`config.mk`:
```
export PLATFORM = asap7
export DESIGN_NAME = mc8051_instr_sequencer
export DESIGN_NICKNAME = d
export VERILOG_FILES = /design/src/rtl/mc8051_instr_sequencer.sv
export SDC_FILE = /design/constraint.sdc
export NUM_CORES = 1
export LEC_CHECK = 0
export ABC_CLOCK_PERIOD_IN_PS = 285
export BUFFER_PORTS_ARGS = -buffer_cell BUFx2_ASAP7_75t_R
export CAP_MARGIN = 20
export CORE_MARGIN = 1
export CORE_UTILIZATION = 31
export CORNER = TC
export DETAILED_ROUTE_END_ITERATION = 6
export GPL_ROUTABILITY_DRIVEN = 0
export GPL_TIMING_DRIVEN = 0
export SLEW_MARGIN = 20
export SYNTH_ARGS = -nofsm -noshare
export SYNTH_HDL_FRONTEND = slang
export SYNTH_SLANG_ARGS = --single-unit
```
`constraint.sdc`:
```
# times in ps, capacitances in fF
create_clock -name i_clk -period 285 [get_ports i_clk]
set_input_delay 57 -clock i_clk [delete_from_list [all_inputs] [get_ports i_clk]]
set_output_delay 57 -clock i_clk [all_outputs]
set_load 2 [all_outputs]
```
`src/rtl/mc8051_instr_sequencer.sv`:
```
// mc8051 instruction fetch and stage sequencer.
// Fetches opcode/operand bytes and steps ci_stage for op_decoder.
module mc8051_instr_sequencer #(
    parameter int                   PC_WIDTH     = 16,
    parameter logic [PC_WIDTH-1:0]  RESET_VECTOR = '0
) (
    input  logic                i_clk,
    input  logic                i_rst,
    output logic                o_mem_req,
    output logic [PC_WIDTH-1:0] o_mem_addr,
    input  logic                i_mem_ack,
    input  logic [7:0]          i_mem_rdata,
    output logic [7:0]          o_instr_buffer,
    output logic [1:0]          o_ci_stage,
    output logic                o_mc_valid,
    output logic [7:0]          o_opr0,
    output logic [7:0]          o_opr1,
    output logic [PC_WIDTH-1:0] o_pc,
    input  logic                i_mc_last,
    input  logic                i_mc_stall,
    input  logic                i_opr_req,
    input  logic                i_pc_load,
    input  logic [PC_WIDTH-1:0] i_pc_load_addr,
    output logic                o_seq_err
);

    typedef enum logic [1:0] {
        S_FETCH = 2'd0,
        S_EXEC  = 2'd1,
        S_OPR   = 2'd2
    } state_t;

    localparam logic [PC_WIDTH-1:0] PC_ONE = {{(PC_WIDTH-1){1'b0}}, 1'b1};

    state_t              state_q;
    logic [PC_WIDTH-1:0] pc_q;
    logic [7:0]          instr_q;
    logic [1:0]          stage_q;
    logic                mc_valid_q;
    logic [7:0]          opr0_q;
    logic [7:0]          opr1_q;
    logic [1:0]          cnt_q;
    logic                seq_err_q;
    logic                req_q;
    logic                last_q;
    logic                pcld_q;
    logic [PC_WIDTH-1:0] pcld_addr_q;

    logic                use_reg;
    logic                c_last;
    logic                c_pcld;
    logic [PC_WIDTH-1:0] c_addr;
    logic [PC_WIDTH-1:0] pc_inc;
    logic [PC_WIDTH-1:0] c_pc_d;
    logic                c_ovf;
    logic                c_end;
    logic                ack;
    logic                opr_full;

    // Stage completion: the OPR path uses the controls registered at request
    always_comb begin
        use_reg = (state_q == S_OPR);
        c_last  = use_reg ? last_q      : i_mc_last;
        c_pcld  = use_reg ? pcld_q      : i_pc_load;
        c_addr  = use_reg ? pcld_addr_q : i_pc_load_addr;
        pc_inc  = pc_q + PC_ONE;
        c_pc_d  = c_pcld ? c_addr : (use_reg ? pc_inc : pc_q);
        c_ovf   = !c_last && (stage_q == 2'd3);
        c_end   = c_last || c_ovf;
        ack     = req_q && i_mem_ack;
        opr_full = (cnt_q == 2'd2);
    end

    always_ff @(posedge i_clk) begin
        if (i_rst) begin
            state_q     <= S_FETCH;
            pc_q        <= RESET_VECTOR;
            instr_q     <= 8'h00;
            stage_q     <= 2'd0;
            mc_valid_q  <= 1'b0;
            opr0_q      <= 8'h00;
            opr1_q      <= 8'h00;
            cnt_q       <= 2'd0;
            seq_err_q   <= 1'b0;
            req_q       <= 1'b0;
            last_q      <= 1'b0;
            pcld_q      <= 1'b0;
            pcld_addr_q <= '0;
        end else begin
            seq_err_q <= 1'b0;
            unique case (state_q)
                S_FETCH: begin
                    if (!req_q) begin
                        req_q <= 1'b1;
                    end else if (ack) begin
                        instr_q    <= i_mem_rdata;
                        pc_q       <= pc_inc;
                        stage_q    <= 2'd0;
                        cnt_q      <= 2'd0;
                        req_q      <= 1'b0;
                        mc_valid_q <= 1'b1;
                        state_q    <= S_EXEC;
                    end
                end
                S_EXEC: begin
                    if (i_mc_stall) begin
                        state_q <= S_EXEC;
                    end else if (i_opr_req && !opr_full) begin
                        state_q     <= S_OPR;
                        mc_valid_q  <= 1'b0;
                        req_q       <= 1'b1;
                        last_q      <= i_mc_last;
                        pcld_q      <= i_pc_load;
                        pcld_addr_q <= i_pc_load_addr;
                    end else begin
                        // A third operand request completes without a fetch
                        seq_err_q <= c_ovf || i_opr_req;
                        pc_q      <= c_pc_d;
                        if (c_end) begin
                            state_q    <= S_FETCH;
                            mc_valid_q <= 1'b0;
                            req_q      <= 1'b1;
                        end else begin
                            stage_q <= stage_q + 2'd1;
                        end
                    end
                end
                S_OPR: begin
                    if (ack) begin
                        if (cnt_q == 2'd0) begin
                            opr0_q <= i_mem_rdata;
                        end else begin
                            opr1_q <= i_mem_rdata;
                        end
                        cnt_q     <= cnt_q + 2'd1;
                        pc_q      <= c_pc_d;
                        seq_err_q <= c_ovf;
                        if (c_end) begin
                            state_q    <= S_FETCH;
                            mc_valid_q <= 1'b0;
                            req_q      <= 1'b1;
                        end else begin
                            state_q    <= S_EXEC;
                            stage_q    <= stage_q + 2'd1;
                            mc_valid_q <= 1'b1;
                            req_q      <= 1'b0;
                        end
                    end
                end
                default: begin
                    state_q    <= S_FETCH;
                    mc_valid_q <= 1'b0;
                    req_q      <= 1'b0;
                end
            endcase
        end
    end

    assign o_mem_req      = req_q;
    assign o_mem_addr     = pc_q;
    assign o_instr_buffer = instr_q;
    assign o_ci_stage     = stage_q;
    assign o_mc_valid     = mc_valid_q;
    assign o_opr0         = opr0_q;
    assign o_opr1         = opr1_q;
    assign o_pc           = pc_q;
    assign o_seq_err      = seq_err_q;

endmodule

```
`asap7_excerpts/config.mk`:
```
# Excerpt of asap7/config.mk
# The design's config.mk overrides what is set with ?=.
export DONT_USE_CELLS          = *x1p*_ASAP7* *xp*_ASAP7*
export DONT_USE_CELLS          += SDF* ICG*
export PLACE_DENSITY ?= 0.60
export MIN_ROUTING_LAYER       ?= M2
export MIN_CLK_ROUTING_LAYER   ?= M4
export MAX_ROUTING_LAYER       ?= M7
```
`asap7_excerpts/tech.lef`:
```
# Excerpt of asap7/lef/asap7_tech_1x_201209.lef
LAYER M2
  TYPE ROUTING ;
  DIRECTION HORIZONTAL ;
  WIDTH 0.018 ;
  PITCH 0.045 0.036 ;
END M2
LAYER M3
  TYPE ROUTING ;
  DIRECTION VERTICAL ;
  PITCH 0.036 ;
  WIDTH 0.018 ;
END M3
LAYER M4
  TYPE ROUTING ;
  DIRECTION HORIZONTAL ;
  PITCH 0.048 ;
  WIDTH 0.024 ;
END M4
LAYER M5
  TYPE ROUTING ;
  DIRECTION VERTICAL ;
  PITCH 0.048 ;
  WIDTH 0.024 ;
END M5
LAYER M6
  TYPE ROUTING ;
  DIRECTION HORIZONTAL ;
  PITCH 0.064 ;
  WIDTH 0.032 ;
END M6
LAYER M7
  TYPE ROUTING ;
  DIRECTION VERTICAL ;
  PITCH 0.064 ;
  WIDTH 0.032 ;
  TYPE ROUTING ;
  DIRECTION VERTICAL ;
END M7
# Excerpt of asap7/lef/asap7sc7p5t_28_R_1x_220121a.lef
SITE asap7sc7p5t
  CLASS CORE ;
  SIZE 0.054 BY 0.270 ;
END asap7sc7p5t
```
`asap7_excerpts/setRC.tcl`:
```
# Excerpt of asap7/setRC.tcl
# Resistance in kohm and capacitance in fF, per um of wire. Final timing uses extracted values instead.
set_layer_rc -layer M2 -resistance 4.62311E-02 -capacitance 1.84542E-01
set_layer_rc -layer M3 -resistance 3.63251E-02 -capacitance 1.53955E-01
set_layer_rc -layer M4 -resistance 2.03083E-02 -capacitance 1.89434E-01
set_layer_rc -layer M5 -resistance 1.93005E-02 -capacitance 1.71593E-01
set_layer_rc -layer M6 -resistance 1.18619E-02 -capacitance 1.76146E-01
set_layer_rc -layer M7 -resistance 1.25311E-02 -capacitance 1.47030E-01
set_wire_rc -signal -resistance 3.23151E-02 -capacitance 1.73323E-01
set_wire_rc -clock -resistance 5.13971E-02 -capacitance 1.44549E-01
```
`asap7_excerpts/cells.lib`:
```
/* An excerpt, not the whole library; the values are those that the flow read. Cells: for some kinds
   of gate, the type with the most instances after synthesis of run 1. Some cells of the worst setup
   path after synthesis of run 1 are included. Delay tables are given for some arcs of that path,
   cut to the rows and columns near its slews and loads. Of an arc's conditions, only those that set
   its delay on the path are kept. The other tables are samples, cut to their first index points.
   Units and nominal conditions, the same in each file, are given once. Everything else is left out.
   */
/* asap7/lib/NLDM/asap7sc7p5t_INVBUF_RVT_TT_nldm_220122.lib.gz */
library (asap7sc7p5t_INVBUF_RVT_TT_nldm_211120) {
  delay_model : table_lookup;
  capacitive_load_unit (1,ff);
  leakage_power_unit : "1pW";
  time_unit : "1ps";
  voltage_unit : "1V";
  nom_temperature : 25;
  nom_voltage : 0.7;
  operating_conditions (PVT_0P7V_25C) {
    process : 1;
    temperature : 25;
    voltage : 0.7;
  }
  cell (INVx1_ASAP7_75t_R) {
    area : 0.04374;
    leakage_power () {
      value : 51.1588;
    }
    pin (Y) {
      direction : output;
      function : "!A";
      max_capacitance : 46.08;
    }
    pin (A) {
      direction : input;
      capacitance : 0.619928;
      rise_capacitance : 0.619928;
      fall_capacitance : 0.619647;
    }
  }
}
/* asap7/lib/NLDM/asap7sc7p5t_OA_RVT_TT_nldm_211120.lib.gz */
library (asap7sc7p5t_OA_RVT_TT_nldm_211120) {
  lu_table_template (delay_template_7x7_x1) {
    variable_1 : input_net_transition;
    variable_2 : total_output_net_capacitance;
  }
  power_lut_template (power_template_7x7_x1) {
    variable_1 : input_transition_time;
    variable_2 : total_output_net_capacitance;
  }
  cell (OA211x2_ASAP7_75t_R) {
    area : 0.11664;
    leakage_power () {
      value : 158.446;
    }
    pin (Y) {
      direction : output;
      function : "(A1 * B * C) + (A2 * B * C)";
      max_capacitance : 92.16;
      timing () {
        related_pin : "A2";
        timing_sense : positive_unate;
        timing_type : combinational;
        cell_fall (delay_template_7x7_x1) {
          index_1 ("5, 10, 20");
          index_2 ("1.44, 2.88");
          values ( \
            "31.5578, 35.5282", \
            "32.887, 36.8456", \
            "35.7935, 39.7477" \
          );
        }
      }
      internal_power () {
        related_pin : "C";
        when : "(!A1 * A2 * B)";
        rise_power (power_template_7x7_x1) {
          index_1 ("5, 10");
          index_2 ("1.44, 2.88, 5.76");
          values ( \
            "0.182451, 0.188444, 0.196101", \
            "0.18054, 0.186668, 0.194851" \
          );
        }
      }
    }
    pin (A1) {
      direction : input;
      capacitance : 0.488092;
      rise_capacitance : 0.483123;
      fall_capacitance : 0.488092;
    }
    pin (A2) {
      direction : input;
      capacitance : 0.516908;
      rise_capacitance : 0.516651;
      fall_capacitance : 0.516908;
    }
    pin (B) {
      direction : input;
      capacitance : 0.393812;
      rise_capacitance : 0.393812;
      fall_capacitance : 0.387549;
    }
    pin (C) {
      direction : input;
      capacitance : 0.404454;
      rise_capacitance : 0.404454;
      fall_capacitance : 0.395856;
    }
  }
  cell (OA21x2_ASAP7_75t_R) {
    area : 0.10206;
    pin (Y) {
      direction : output;
      function : "(A1 * B) + (A2 * B)";
      max_capacitance : 92.16;
      timing () {
        related_pin : "B";
        timing_sense : positive_unate;
        timing_type : combinational;
        when : "(A1 * !A2)";
        cell_fall (delay_template_7x7_x1) {
          index_1 ("5, 10, 20");
          index_2 ("1.44, 2.88");
          values ( \
            "16.9089, 19.8966", \
            "18.7101, 21.695", \
            "22.3075, 25.2924" \
          );
        }
      }
    }
    pin (A1) {
      direction : input;
      capacitance : 0.554684;
      rise_capacitance : 0.547145;
      fall_capacitance : 0.554684;
    }
    pin (A2) {
      direction : input;
      capacitance : 0.584891;
      rise_capacitance : 0.583924;
      fall_capacitance : 0.584891;
    }
    pin (B) {
      direction : input;
      capacitance : 0.572654;
      rise_capacitance : 0.572654;
      fall_capacitance : 0.565111;
    }
  }
}
/* asap7/lib/NLDM/asap7sc7p5t_SEQ_RVT_TT_nldm_220123.lib */
library (asap7sc7p5t_SEQ_RVT_TT_nldm_220123) {
  lu_table_template (delay_template_7x7) {
    variable_1 : input_net_transition;
    variable_2 : total_output_net_capacitance;
  }
  power_lut_template (passive_power_template_7x1) {
    variable_1 : input_transition_time;
  }
  cell (DFFHQNx1_ASAP7_75t_R) {
    area : 0.2916;
    leakage_power () {
      value : 229.737;
    }
    pin (QN) {
      direction : output;
      function : "IQN";
      max_capacitance : 46.08;
      timing () {
        related_pin : "CLK";
        timing_sense : non_unate;
        timing_type : rising_edge;
        cell_fall (delay_template_7x7) {
          index_1 ("5, 10, 20");
          index_2 ("2.88, 5.76");
          values ( \
            "58.9449, 71.3712", \
            "60.6831, 73.1098", \
            "63.9543, 76.3841" \
          );
        }
      }
    }
    pin (CLK) {
      direction : input;
      capacitance : 0.474736;
      rise_capacitance : 0.474467;
      fall_capacitance : 0.474736;
      internal_power () {
        when : "(!D * !QN)";
        fall_power (passive_power_template_7x1) {
          index_1 ("5, 10");
          values ( \
            "0.573837, 0.570405" \
          );
        }
      }
    }
    pin (D) {
      direction : input;
      capacitance : 0.558822;
      rise_capacitance : 0.558822;
      fall_capacitance : 0.555706;
    }
    ff (IQN,IQNN) {
      clocked_on : "CLK";
      next_state : "!D";
    }
  }
}
/* asap7/lib/NLDM/asap7sc7p5t_SIMPLE_RVT_TT_nldm_211120.lib.gz */
library (asap7sc7p5t_SIMPLE_RVT_TT_nldm_211120) {
  lu_table_template (delay_template_7x7_x1) {
    variable_1 : input_net_transition;
    variable_2 : total_output_net_capacitance;
  }
  cell (NAND2x1_ASAP7_75t_R) {
    area : 0.08748;
    leakage_power () {
      value : 91.2355;
    }
    pin (Y) {
      direction : output;
      function : "(!A) + (!B)";
      max_capacitance : 46.08;
    }
    pin (A) {
      direction : input;
      capacitance : 0.990183;
      rise_capacitance : 0.990183;
      fall_capacitance : 0.953971;
    }
    pin (B) {
      direction : input;
      capacitance : 0.990331;
      rise_capacitance : 0.988843;
      fall_capacitance : 0.990331;
    }
  }
  cell (OR3x1_ASAP7_75t_R) {
    area : 0.08748;
    pin (Y) {
      direction : output;
      function : "(A) + (B) + (C)";
      max_capacitance : 46.08;
      timing () {
        related_pin : "C";
        timing_sense : positive_unate;
        timing_type : combinational;
        cell_fall (delay_template_7x7_x1) {
          index_1 ("10, 20, 40, 80");
          index_2 ("1.44, 2.88, 5.76");
          values ( \
            "32.6708, 38.621, 48.8835", \
            "34.7543, 40.6799, 50.9759", \
            "38.4776, 44.4442, 54.7112", \
            "43.9123, 50.0861, 60.5315" \
          );
        }
      }
    }
    pin (A) {
      direction : input;
      capacitance : 0.591509;
      rise_capacitance : 0.591509;
      fall_capacitance : 0.589412;
    }
    pin (B) {
      direction : input;
      capacitance : 0.553062;
      rise_capacitance : 0.541743;
      fall_capacitance : 0.553062;
    }
    pin (C) {
      direction : input;
      capacitance : 0.553348;
      rise_capacitance : 0.540973;
      fall_capacitance : 0.553348;
    }
  }
  cell (OR5x1_ASAP7_75t_R) {
    area : 0.11664;
    pin (Y) {
      direction : output;
      function : "(A) + (B) + (C) + (D) + (E)";
      max_capacitance : 46.08;
      timing () {
        related_pin : "C";
        timing_sense : positive_unate;
        timing_type : combinational;
        cell_fall (delay_template_7x7_x1) {
          index_1 ("20, 40");
          index_2 ("2.88, 5.76, 11.52");
          values ( \
            "57.9767, 69.8347, 90.3825", \
            "61.8386, 73.7033, 94.2386" \
          );
        }
      }
      timing () {
        related_pin : "E";
        timing_sense : positive_unate;
        timing_type : combinational;
        cell_fall (delay_template_7x7_x1) {
          index_1 ("10, 20, 40, 80");
          index_2 ("0.72, 1.44");
          values ( \
            "46.5301, 51.051", \
            "48.4148, 52.9409", \
            "51.6454, 56.1852", \
            "56.4926, 61.1164" \
          );
        }
      }
    }
    pin (A) {
      direction : input;
      capacitance : 0.516661;
      rise_capacitance : 0.516661;
      fall_capacitance : 0.515297;
    }
    pin (B) {
      direction : input;
      capacitance : 0.469667;
      rise_capacitance : 0.458156;
      fall_capacitance : 0.469667;
    }
    pin (C) {
      direction : input;
      capacitance : 0.468006;
      rise_capacitance : 0.456165;
      fall_capacitance : 0.468006;
    }
    pin (D) {
      direction : input;
      capacitance : 0.468636;
      rise_capacitance : 0.457041;
      fall_capacitance : 0.468636;
    }
    pin (E) {
      direction : input;
      capacitance : 0.505944;
      rise_capacitance : 0.493509;
      fall_capacitance : 0.505944;
    }
  }
}
```
The excerpt's cells in the synthesized netlist of run 1.
Instances and area: DFFHQNx1 (count 67, total area 19.537 µm²); OA211x2 (count 58, total area 6.765 µm²); INVx1 (count 58, total area 2.537 µm²); NAND2x1 (count 57, total area 4.986 µm²); OA21x2 (count 18, total area 1.837 µm²); OR3x1 (count 17, total area 1.487 µm²); OR5x1 (count 2, total area 0.233 µm²); other types (19) (count 142, total area 13.312 µm²); total (count 419, total area 50.695 µm²).

Cell delays on the worst setup path before layout of run 1. No wires, ideal clock.

Path kind: reg-to-reg. Launch clock arrival: 0.0 ps.

Arc by arc: DFFHQNx1 (arc CLK to QN, edges rise to fall, input transition 0.0 ps, load 3.56 fF, cell delay 60.1 ps); OR5x1 (arc C to Y, edges fall to fall, input transition 39.3 ps, load 3.14 fF, cell delay 62.8 ps); OR3x1 (arc C to Y, edges fall to fall, input transition 33.3 ps, load 3.59 fF, cell delay 45.7 ps); OR3x1 (arc C to Y, edges fall to fall, input transition 30.9 ps, load 2.07 fF, cell delay 39.4 ps); OR5x1 (arc E to Y, edges fall to fall, input transition 21.4 ps, load 0.57 fF, cell delay 47.7 ps); OA21x2 (arc B to Y, edges fall to fall, input transition 15.1 ps, load 0.52 fF, cell delay 18.6 ps); OA211x2 (arc A2 to Y, edges fall to fall, input transition 8.4 ps, load 0.56 fF, cell delay 30.0 ps).

Data arrival time: 304.3 ps. Data required time: 278.2 ps. Path slack: -26.1 ps.

==> out/metrics.yaml, run 1 <==
status: "complete, but fails checks"
violations: "setup timing"
hold_viol: 0
viasPerCell: 6.59
clock_sinks: 67
worst_pin_slew_ps: 84.8
r2r_end: "o_mem_addr[13]"
drt_iter0_markers: 66
r2r_slack_ps: -6
p_clk_share_pct: 38.0
intPower_uw: 482
postRouteAntennaNets: 0
syn_nets: 450
worstPathArrival_ps: 354
grt_start_max_net_pins: 14
placementRows: 47
grt_pass1_vias: 3975
critPathRequiredTime_ps: 348
syn_avg_cell_area_um2: 0.121
route.m3.wl_um: 581
synth_cell_types: 26
die-area_um2: 219
area_delta_synth_final_pct: 26.3
final_nets: 565
worstSetupPathType: "reg2reg"
setup.worst_path.start_class: "flop"
end_kind: "flop"
cp_max_fo: 3
synth_top_flop_cell: "DFFHQNx1"
synth_fa_ha_area_share_pct: 0
dp_hpwl_um: 954
routedWlPerCell_um: 1.99
ys_async_sr_fraction_pct: 0
wl_m2_um: 487
max_cap_viol_count: 0
drtPass1Iterations: 4
insertion_delay_ps: 63
max_slew_margin_pct: 73.5
yosysSeqAreaShare_pct: 38.5
cts_max_level: 3
sw_frac_of_total_pct: 27.2
port_buffers: 90
drt_wl_total_mm: 1.26
crit_start: "o_mem_addr[0]"
power.share.sequential_pct: 45.1
ys_warn_count: 1
total_power_uw: 663
power_frac_comb_pct: 16.9
crit_end: "o_mem_addr[13]"
power.leakage_uw: 0.0657
post-place-cells: 603
fill_cells: 822
setup_slack_ps: -6.19
vdd_drop_max_uv: 3040
drc: 0
max_freq_ghz: 3.43
grt_pass1_wl_mm: 1.98
die_y_um: 14.8
synthSimpleGateAreaFrac_pct: 19.5
setup-violations-final: 1
num_io_pins: 92
cts-hold-fix-buffers: 0
ctsRootBufferMaster: "BUFx4"
min_path_type: "in2reg"
synth_xor_area_share_pct: 0
synth_comb_area_leader: "compound AO/OA/AOI/OAI gates"
ys_ff_latch: 67
fin_crit_ps: 291
syn_area_um2: 50.7
fin_crit_sh_pct: 102
grt_overflow: 0
start_util_pct: 31.3
ctsLongestPathBuffers: 2
rsz0062_at_grt: "yes"
power_density_nw_per_um2: 10400
dr_wl_m4_um: 135
synth_compound_gate_area_share_pct: 31.1
fp.coreArea_um2: 162
grt_usage_pct: 7.20
diodes: 0
final_cells: 633
r2r_cells: 6
cts_tree: "done"
power_switching_uw: 180
syn_inst: 419
die_x_um: 14.8
vias: 4173
fin_skew_ps: 4.17
cts_buffers: 9
drive_above_1_share_pct: 47.9
timing.rr.start: "o_mem_addr[0]"
slew_violations: 0
path_clk_slew_ps: 25
==> layout make-up <==
type	instances	area [um^2]	area share [%]
sequential	67	19.5	30.5
clock buffer	11	1.79	2.80
inverter	58	2.58	4.03
clock inverter	5	0.467	0.729
buffer	39	3.13	4.90
multi-input combinational	253	25.8	40.3
tap	94	2.74	4.28
timing repair buffer	106	7.96	12.4
==> how the worst min path moves through the flow <==
stage          depth (start not counted)            end  slack (ps)       from
3_3_place_gp                           1      o_mem_req          61  o_mem_req
4_1_cts                                2  o_mem_addr[5]          21      i_rst
3_5_place_dp                           1      o_mem_req          62  o_mem_req
5_1_grt                                2  o_mem_addr[5]          19      i_rst
2_1_floorplan                          1      o_mem_req          59  o_mem_req
6_report                               2  o_mem_addr[5]          22      i_rst
==> metal layers <==
layer / part of all wire, % / vias up / track usage [%]
M6: 0 / 0 / 0
M4: 11 / 48 / 3.27
M1: - / 1657 / -
M3: 46 / 256 / 14.0
M5: 4.5 / 0 / 2.27
M2: 39 / 2212 / 15.6
M7: 0 / - / 0
==> cell usage in the layout (no fill, tap or decap), drive strengths merged <==
cell type / count
AOI22: 1
OR5: 2
AOI221: 3
NOR2: 7
OAI21: 7
INV: 63
OA211: 58
AO22: 1
BUF: 156
AOI211: 1
OA22: 1
DFFHQN: 67
OA21: 18
AO31: 1
AND4: 4
OR4: 3
AO21: 40
NAND2: 57
AOI21: 6
AND2: 7
AND3: 9
OR2: 5
OA31: 1
OR3: 17
AO32: 4
==> logic make-up (layout without fill, tap and decap cells) <==
| group | Yosys count | count (layout) |
|---|---|---|
| AOI/OAI and AO/OA | 142 | 142 |
| DFF | 67 | 67 |
| and+or+nand+nor | 111 | 111 |
| buffers and inverters | 99 | 219 |
==> per-stage QoR <==
stage                     cell area (um^2)  util, %  hold WS, ps  setup slack [ps]  setup TNS (ps)
after floorplan                       50.8        -         59.3             -25.0           -51.3
after global placement                60.1     37.1         61.5             -39.2            -485
after detailed placement              60.1     37.1         61.8             -38.5            -515
after CTS                             63.4     39.2         20.7             -5.46           -5.46
after global routing                  64.0     39.6         19.4             -9.59           -11.0
final                                 64.0     39.6         22.3             -6.19           -6.19
==> worst max-delay path: stages, from the launching register on <==
cell and delay [ps]:
DFFHQNx1 61, OR5x1 58, OR3x1 39, OR3x1 39, OR5x1 44, OA21x2 19
OA211x2 30
==> power groups by stage <==
stage	Clock [uW]	Sequential (uW)	Combinational (uW)
after floorplan	0	311	74.1
after global placement	0	312	103
after detailed placement	0	312	104
after CTS	254	299	109
after global routing	263	299	118
final	252	299	112
==> flip-flops by register name, indices dropped and copies added (netlist names) <==
name            flops
o_mem_addr         16
pcld_addr_q        16
o_instr_buffer      8
o_opr0              8
o_opr1              8
cnt_q               2
o_ci_stage          2
state_q             2
last_q              1
o_mc_valid          1
o_mem_req           1
o_seq_err           1
pcld_q              1
==> synthesized netlist by cell type, types with 3 or more instances <==
cell / count / share of area, %
OR2x2: 5 / 0.86
AND4x1: 4 / 0.81
AND3x1: 9 / 1.6
OA211x2: 58 / 13
OR3x1: 17 / 2.9
AO21x1: 40 / 6.9
AOI21x1: 6 / 1.4
NAND2x1: 57 / 9.8
BUFx2: 40 / 5.8
DFFHQNx1: 67 / 39
OAI21x1: 7 / 1.6
AND2x2: 7 / 1.2
AO32x1: 4 / 0.92
INVx1: 58 / 5.0
AOI221x1: 3 / 1.2
NOR2x1: 7 / 1.2
OR4x1: 3 / 0.60
OA21x2: 18 / 3.6
==> what timing repair did <==
item	4_1_cts	5_1_grt
pin swaps	3	6
gates resized for setup	11	4
setup buffers	9	7
endpoints found under the setup margin	36	16
gates cloned	0	0
endpoints found under the hold margin	0	0
No activity file was read; power rests on OpenSTA's default activity.
==> run 2: changes to the inputs <==
- PLACE_DENSITY: default -> 0.63
==> run 2 against run 1 <==
Net effect: the run still ends with setup timing unresolved; first-iteration DRC count up 32%; sequential share of layout area up 0.29 points; non-clock buffer count down 2; count of clock-buffer cells in the layout grew 4; combinational power about the same; fmax rose by 1.2%; sequential power barely moved; power decreased by 6.7%; routed wire length up 1.3%; global-route usage hardly changed; register-to-register slack improved by 3 ps; via count is 1.2% higher; critical path type unchanged; largest cell class unchanged; highest routed layer unchanged.
==> out/metrics.yaml, run 2 (synthesis gave the netlist of run 1 again) <==
status: "complete, but fails checks"
violations: "setup timing"
cts_buffers: 9  # unchanged
critPathRequiredTime_ps: 337  # -10 ps
grt_overflow: 0  # unchanged
routedWlPerCell_um: 2.03  # +1.7%
crit_start: "o_mem_addr[4]"
worst_pin_slew_ps: 81.5  # -3.32 ps
cts-hold-fix-buffers: 0  # unchanged
worstSetupPathType: "reg2reg"
stdcell_area_um2: 63.4  # -0.96%
max_freq_ghz: 3.47  # +1.2%
max_cap_viol_count: 0  # unchanged
grt_pass1_vias: 3967  # -0.20%
path_clk_slew_ps: 21  # -4 ps
crit_chain: "OR5x1 > OR4x2 > OR3x1 > AO21x1 > NAND2x1 > OA211x2"
r2r_slack_ps: -3  # +3 ps
vdd_drop_max_uv: 2580  # -15%
die_x_um: 14.8  # unchanged
path_depth: 6  # unchanged
fin_skew_ps: 3.86  # -0.308 ps
drc: 0  # unchanged
grt_pass1_wl_mm: 1.96  # -1.1%
die-area_um2: 219  # unchanged
clock_sinks: 67  # unchanged
slew_violations: 0  # unchanged
drt_iter0_markers: 87  # +32%
fill_cells: 790  # -3.9%
final_common_cell: "BUFx2"
critPathBufInv: 0  # unchanged
drt_wl_total_mm: 1.28  # +1.3%
power.leakage_uw: 0.0645  # -1.9%
dp_slack_ps: -41.4  # -2.94 ps
start_util_pct: 31.3  # unchanged
insertion_delay_ps: 63  # about the same
drive_above_1_share_pct: 47.5  # -0.38 points
min_path_type: "in2reg"
setup_slack_ps: -2.85  # +3.34 ps
viasPerCell: 6.69  # +1.5%
ctsRootBufferMaster: "BUFx4"
num_io_pins: 92  # unchanged
cpMaxStageDelayCell: "OR4x2"
crit_end: "o_mem_addr[13]"
drtPass1Iterations: 2  # -2
fin_crit_ps: 288  # -3.34 ps
layout_common_cells: "BUFx2, DFFHQNx1, OA211x2, INVx1, NAND2x1"
dp_hpwl_um: 950  # -0.49%
fin_crit_sh_pct: 101  # -1.2 points
diodes: 0  # unchanged
die_y_um: 14.8  # unchanged
area_delta_synth_final_pct: 25.1
grt_util_m3_pct: 14.4  # +0.35 points
use_m2_pct: 15.2  # -0.42 points
placementRows: 47  # unchanged
cpPeakStageDelay_ps: 63  # about the same
ctsLongestPathBuffers: 2  # unchanged
gr-usage-m4_pct: 3.10  # -0.17 points
setup.worst_path.start_class: "flop"
grt_usage_pct: 7.19  # -0.0096 points
grt_busiest_layer: "M2"
cp_max_fo: 6  # +3
r2r_end: "o_mem_addr[13]"
power_density_nw_per_um2: 9750  # -5.8%
timing.rr.start: "o_mem_addr[4]"
rsz0062_at_grt: "yes"
cts_max_level: 3  # unchanged
cts_tree: "done"
setup-violations-final: 1  # unchanged
dpl-instance-area_um2: 60.1  # unchanged
crit_family: "simple AND/OR/NAND/NOR gates"
final_nets: 564  # -0.18%
grt_start_max_net_pins: 17  # +3
hold_viol: 0  # unchanged
end_kind: "flop"
r2r_cells: 6  # unchanged
postRouteAntennaNets: 0  # unchanged
max_slew_margin_pct: 74.5  # +1.0 points
worstPathArrival_ps: 340  # -14 ps
fp.coreArea_um2: 162  # unchanged
port_buffers: 90  # unchanged
vias: 4221  # +1.2%
-- run 2: changes by cell type in the layout (fill, tap and decap cells not counted) --
cell,change
BUFx10,+3
INVx3,-2
BUFx2,+3
BUFx3,-1
BUFx24,-2
BUFx6f,-1
AO22x1,+1
INVx6,-1
INVx5,-2
-- run 2: stage by stage --
stage                     util, %  setup TNS (ps)  std cells  hold WS, ps  power [uW]
after floorplan                 -           -51.3        419         59.3         385
after global placement       37.1            -435        603         61.1         415
after detailed placement     37.1            -492        603         61.9         415
after CTS                    39.0           -11.9        629         23.7         621
after global routing         39.2           -22.8        631         21.4         635
final                        39.2           -2.85        631         24.7         618
-- run 2: area by class of cell --
class / count / area [um^2] / share of cell area, %
plain buffers: 40 / 3.12 / 4.92
clock buffers: 15 / 1.79 / 2.83
inverters: 58 / 2.58 / 4.07
multi-input cells: 254 / 26.0 / 40.9
flip-flops and latches: 67 / 19.5 / 30.8
well taps: 94 / 2.74 / 4.32
repair buffers: 103 / 7.70 / 12.1
-- run 2: repair_timing --
action,in CTS,in global routing
gates resized for setup,9,4
pin swaps,8,5
setup endpoints to repair,32,16
gates cloned,1,0
setup buffers,11,2
endpoints found under the hold margin,0,0
-- run 2: worst register-to-register path: cells and delay by family (launching register included) --
kind,cells,stage delay (ps)
simple gates,4,170
flops,1,56
compound gates,2,53
-- run 2: report_power, final --
group / switching [uW] / leakage [uW] / internal, uW
sequential: 6.22 / 0.0148 / 293
clock: 95.7 / 0.00227 / 114
combinational: 58.0 / 0.0474 / 51.7
total: 160 / 0.0645 / 458
-- run 2: layer usage --
metal	part of all wire, %	vias up	wire length, um
M7	0	-	0
M6	0	0	0
M5	4.8	0	61
M4	11	51	140
M3	46	260	594
M2	38	2253	481
M1	-	1657	-
-- run 2: worst min-delay path by stage --
stage | depth (start not counted) | startpoint | slack (ps) | to
6_report | 2 | i_rst | 25 | o_mem_addr[7]
5_1_grt | 2 | i_rst | 21 | o_mem_addr[7]
4_1_cts | 2 | i_rst | 24 | o_mem_addr[7]
3_3_place_gp | 1 | o_mem_req | 61 | o_mem_req
2_1_floorplan | 1 | o_mem_req | 59 | o_mem_req
3_5_place_dp | 1 | o_mem_req | 62 | o_mem_req
==> run 3: changes to the inputs <==
- CELL_PAD_IN_SITES_DETAIL_PLACEMENT: default -> 0
- CELL_PAD_IN_SITES_GLOBAL_PLACEMENT: default -> 2
- PLACE_DENSITY: 0.63 -> 0.82
==> run 3 against run 2 <==
Net effect: the run still ends with setup timing unresolved; register-to-register slack about the same; sequential cell count unchanged; combinational power about the same; sequential power about the same; setup slack improved by 0.18 ps; sequential share of layout area decreased by 0.20 points; clock power increased by 9.6%; highest routed layer unchanged.
==> out/metrics.yaml, run 3 (synthesis gave the netlist of run 1 again) <==
cts_buffers: 9  # unchanged
rsz0062_at_grt: "yes"
min_path_type: "in2reg"
viasPerCell: 6.59  # -1.5%
vias: 4170  # -1.2%
worstSetupPathType: "reg2reg"
cpMaxStageDelayCell: "DFFHQNx1"
sw_frac_of_total_pct: 26.4  # +0.50 points
critPathRequiredTime_ps: 343  # +5 ps
max_cap_viol_count: 0  # unchanged
hold_ws_ps: 25.2  # +0.443 ps
drt_wl_total_mm: 1.26  # -1.2%
setup-violations-final: 1  # unchanged
die-area_um2: 219  # unchanged
power_density_nw_per_um2: 10000  # +2.7%
final_common_cell: "BUFx2"
total_power_uw: 639  # +3.3%
fp.coreArea_um2: 162  # unchanged
setup.worst_path.start_class: "flop"
vdd_drop_max_uv: 3680  # +43%
grt_pass1_wl_mm: 1.95  # -0.26%
diodes: 0  # unchanged
setup_slack_ps: -2.67  # +0.181 ps
worst_pin_slew_ps: 80.5  # -1.03 ps
violations: "setup timing"
grt_pass1_vias: 3916  # -1.3%
drtPass1Iterations: 3  # +1
ctsLongestPathBuffers: 2  # unchanged
power_switching_uw: 168  # +5.3%
drc: 0  # unchanged
num_io_pins: 92  # unchanged
fin_crit_ps: 288  # -0.181 ps
drt_iter0_markers: 59  # -32%
slew_violations: 0  # unchanged
cp_max_fo: 3  # -3
start_util_pct: 31.3  # unchanged
cts_max_level: 3  # unchanged
ctsRootBufferMaster: "BUFx4"
p_clk_share_pct: 35.9  # +2.0 points
hold_viol: 0  # unchanged
dp_hpwl_um: 943  # -0.74%
grt_overflow: 0  # unchanged
end_kind: "flop"
layout_common_cells: "BUFx2, DFFHQNx1, OA211x2, INVx1, NAND2x1"
placementRows: 47  # unchanged
crit_chain: "OR5x1 > OR3x1 > OR3x1 > OR5x1 > OA21x2 > OA211x2"
cts-hold-fix-buffers: 0  # unchanged
cts_tree: "done"
insertion_delay_ps: 63  # about the same
worstPathArrival_ps: 345  # +5 ps
path_clk_slew_ps: 23  # +2 ps
intPower_uw: 471  # +2.6%
drive_above_1_share_pct: 47.7  # +0.19 points
r2r_slack_ps: -3  # about the same
grt_usage_pct: 7.24  # +0.050 points
max_freq_ghz: 3.48  # about the same
fin_skew_ps: 3.39  # -0.474 ps
cpPeakStageDelay_ps: 62  # about the same
fin_crit_sh_pct: 101  # about the same
power_frac_comb_pct: 17.3  # -0.4 points
area_delta_synth_final_pct: 25.9
final_nets: 565  # +0.18%
max_slew_margin_pct: 74.8  # +0.32 points
die_x_um: 14.8  # unchanged
clock_sinks: 67  # unchanged
postRouteAntennaNets: 0  # unchanged
power.share.sequential_pct: 46.8  # -1.6 points
power.leakage_uw: 0.0656  # +1.8%
port_buffers: 90  # unchanged
status: "complete, but fails checks"
grt_start_max_net_pins: 17  # unchanged
die_y_um: 14.8  # unchanged
routedWlPerCell_um: 2.00  # -1.5%
-- run 3: cell count changes in the layout (fill, tap and decap cells not counted), sizes merged --
cell,before,now
AO22,2,1
BUF,158,159
INV,58,60
-- run 3: cell type report --
class                           count  area [um^2]
Fill cell                         828         97.9
Tap cell                           94         2.74
Multi-Input combinational cell    253         25.8
Clock buffer                       14         1.87
Clock inverter                      2        0.146
Inverter                           58         2.58
Buffer                             39         3.13
Sequential cell                    67         19.5
Timing Repair Buffer              106         8.02
-- run 3: per-stage QoR --
stage / cells / cell area [um^2] / setup slack (ps) / util [%] / TNS [ps]
final: 633 / 63.8 / -2.67 / 39.5 / -2.67
after global routing: 633 / 63.8 / -6.59 / 39.5 / -6.98
after CTS: 630 / 63.2 / -0.423 / 39.1 / -0.423
after detailed placement: 603 / 60.1 / -37.2 / 37.1 / -533
after global placement: 603 / 60.1 / -39.6 / 37.1 / -552
after floorplan: 419 / 50.8 / -25.0 / - / -51.3
-- run 3: repair_timing --
item / 4_1_cts / 5_1_grt
cloned: 0 / 0
pin swaps: 5 / 6
setup buffers: 12 / 4
resized for setup: 10 / 6
hold endpoints to repair: 0 / 0
setup endpoints to repair: 36 / 22
-- run 3: final timing paths --
kind / start / to / cells past startpoint
worst max register to register: o_mem_addr[4] / o_mem_addr[13] / 6
worst max-delay path: o_mem_addr[4] / o_mem_addr[13] / 6
worst min register to register: o_mem_req / o_mem_req / 1
worst min-delay path: i_rst / o_mem_addr[5] / 2
-- run 3: power by group through the flow --
stage	sequential [uW]	combinational (uW)	clock [uW]
after floorplan	311	74.1	0
after global placement	312	104	0
after detailed placement	312	104	0
after CTS	299	110	233
after global routing	300	117	243
final	299	111	229
-- run 3: metal layers --
| layer | wire (um) | vias up | track usage (%) |
|---|---|---|---|
| M1 | - | 1657 | - |
| M7 | 0 | - | 0 |
| M2 | 520 | 2231 | 16.4 |
| M6 | 0 | 0 | 0 |
| M3 | 559 | 225 | 13.5 |
| M4 | 124 | 57 | 2.77 |
| M5 | 58 | 0 | 2.73 |
-- run 3: worst max-delay path: cells and delay by family (launching register included) --
kind / cells / cell delay (ps)
AND/OR/NAND/NOR: 4 / 171
flip-flops: 1 / 62
AO/OA/AOI/OAI: 2 / 49
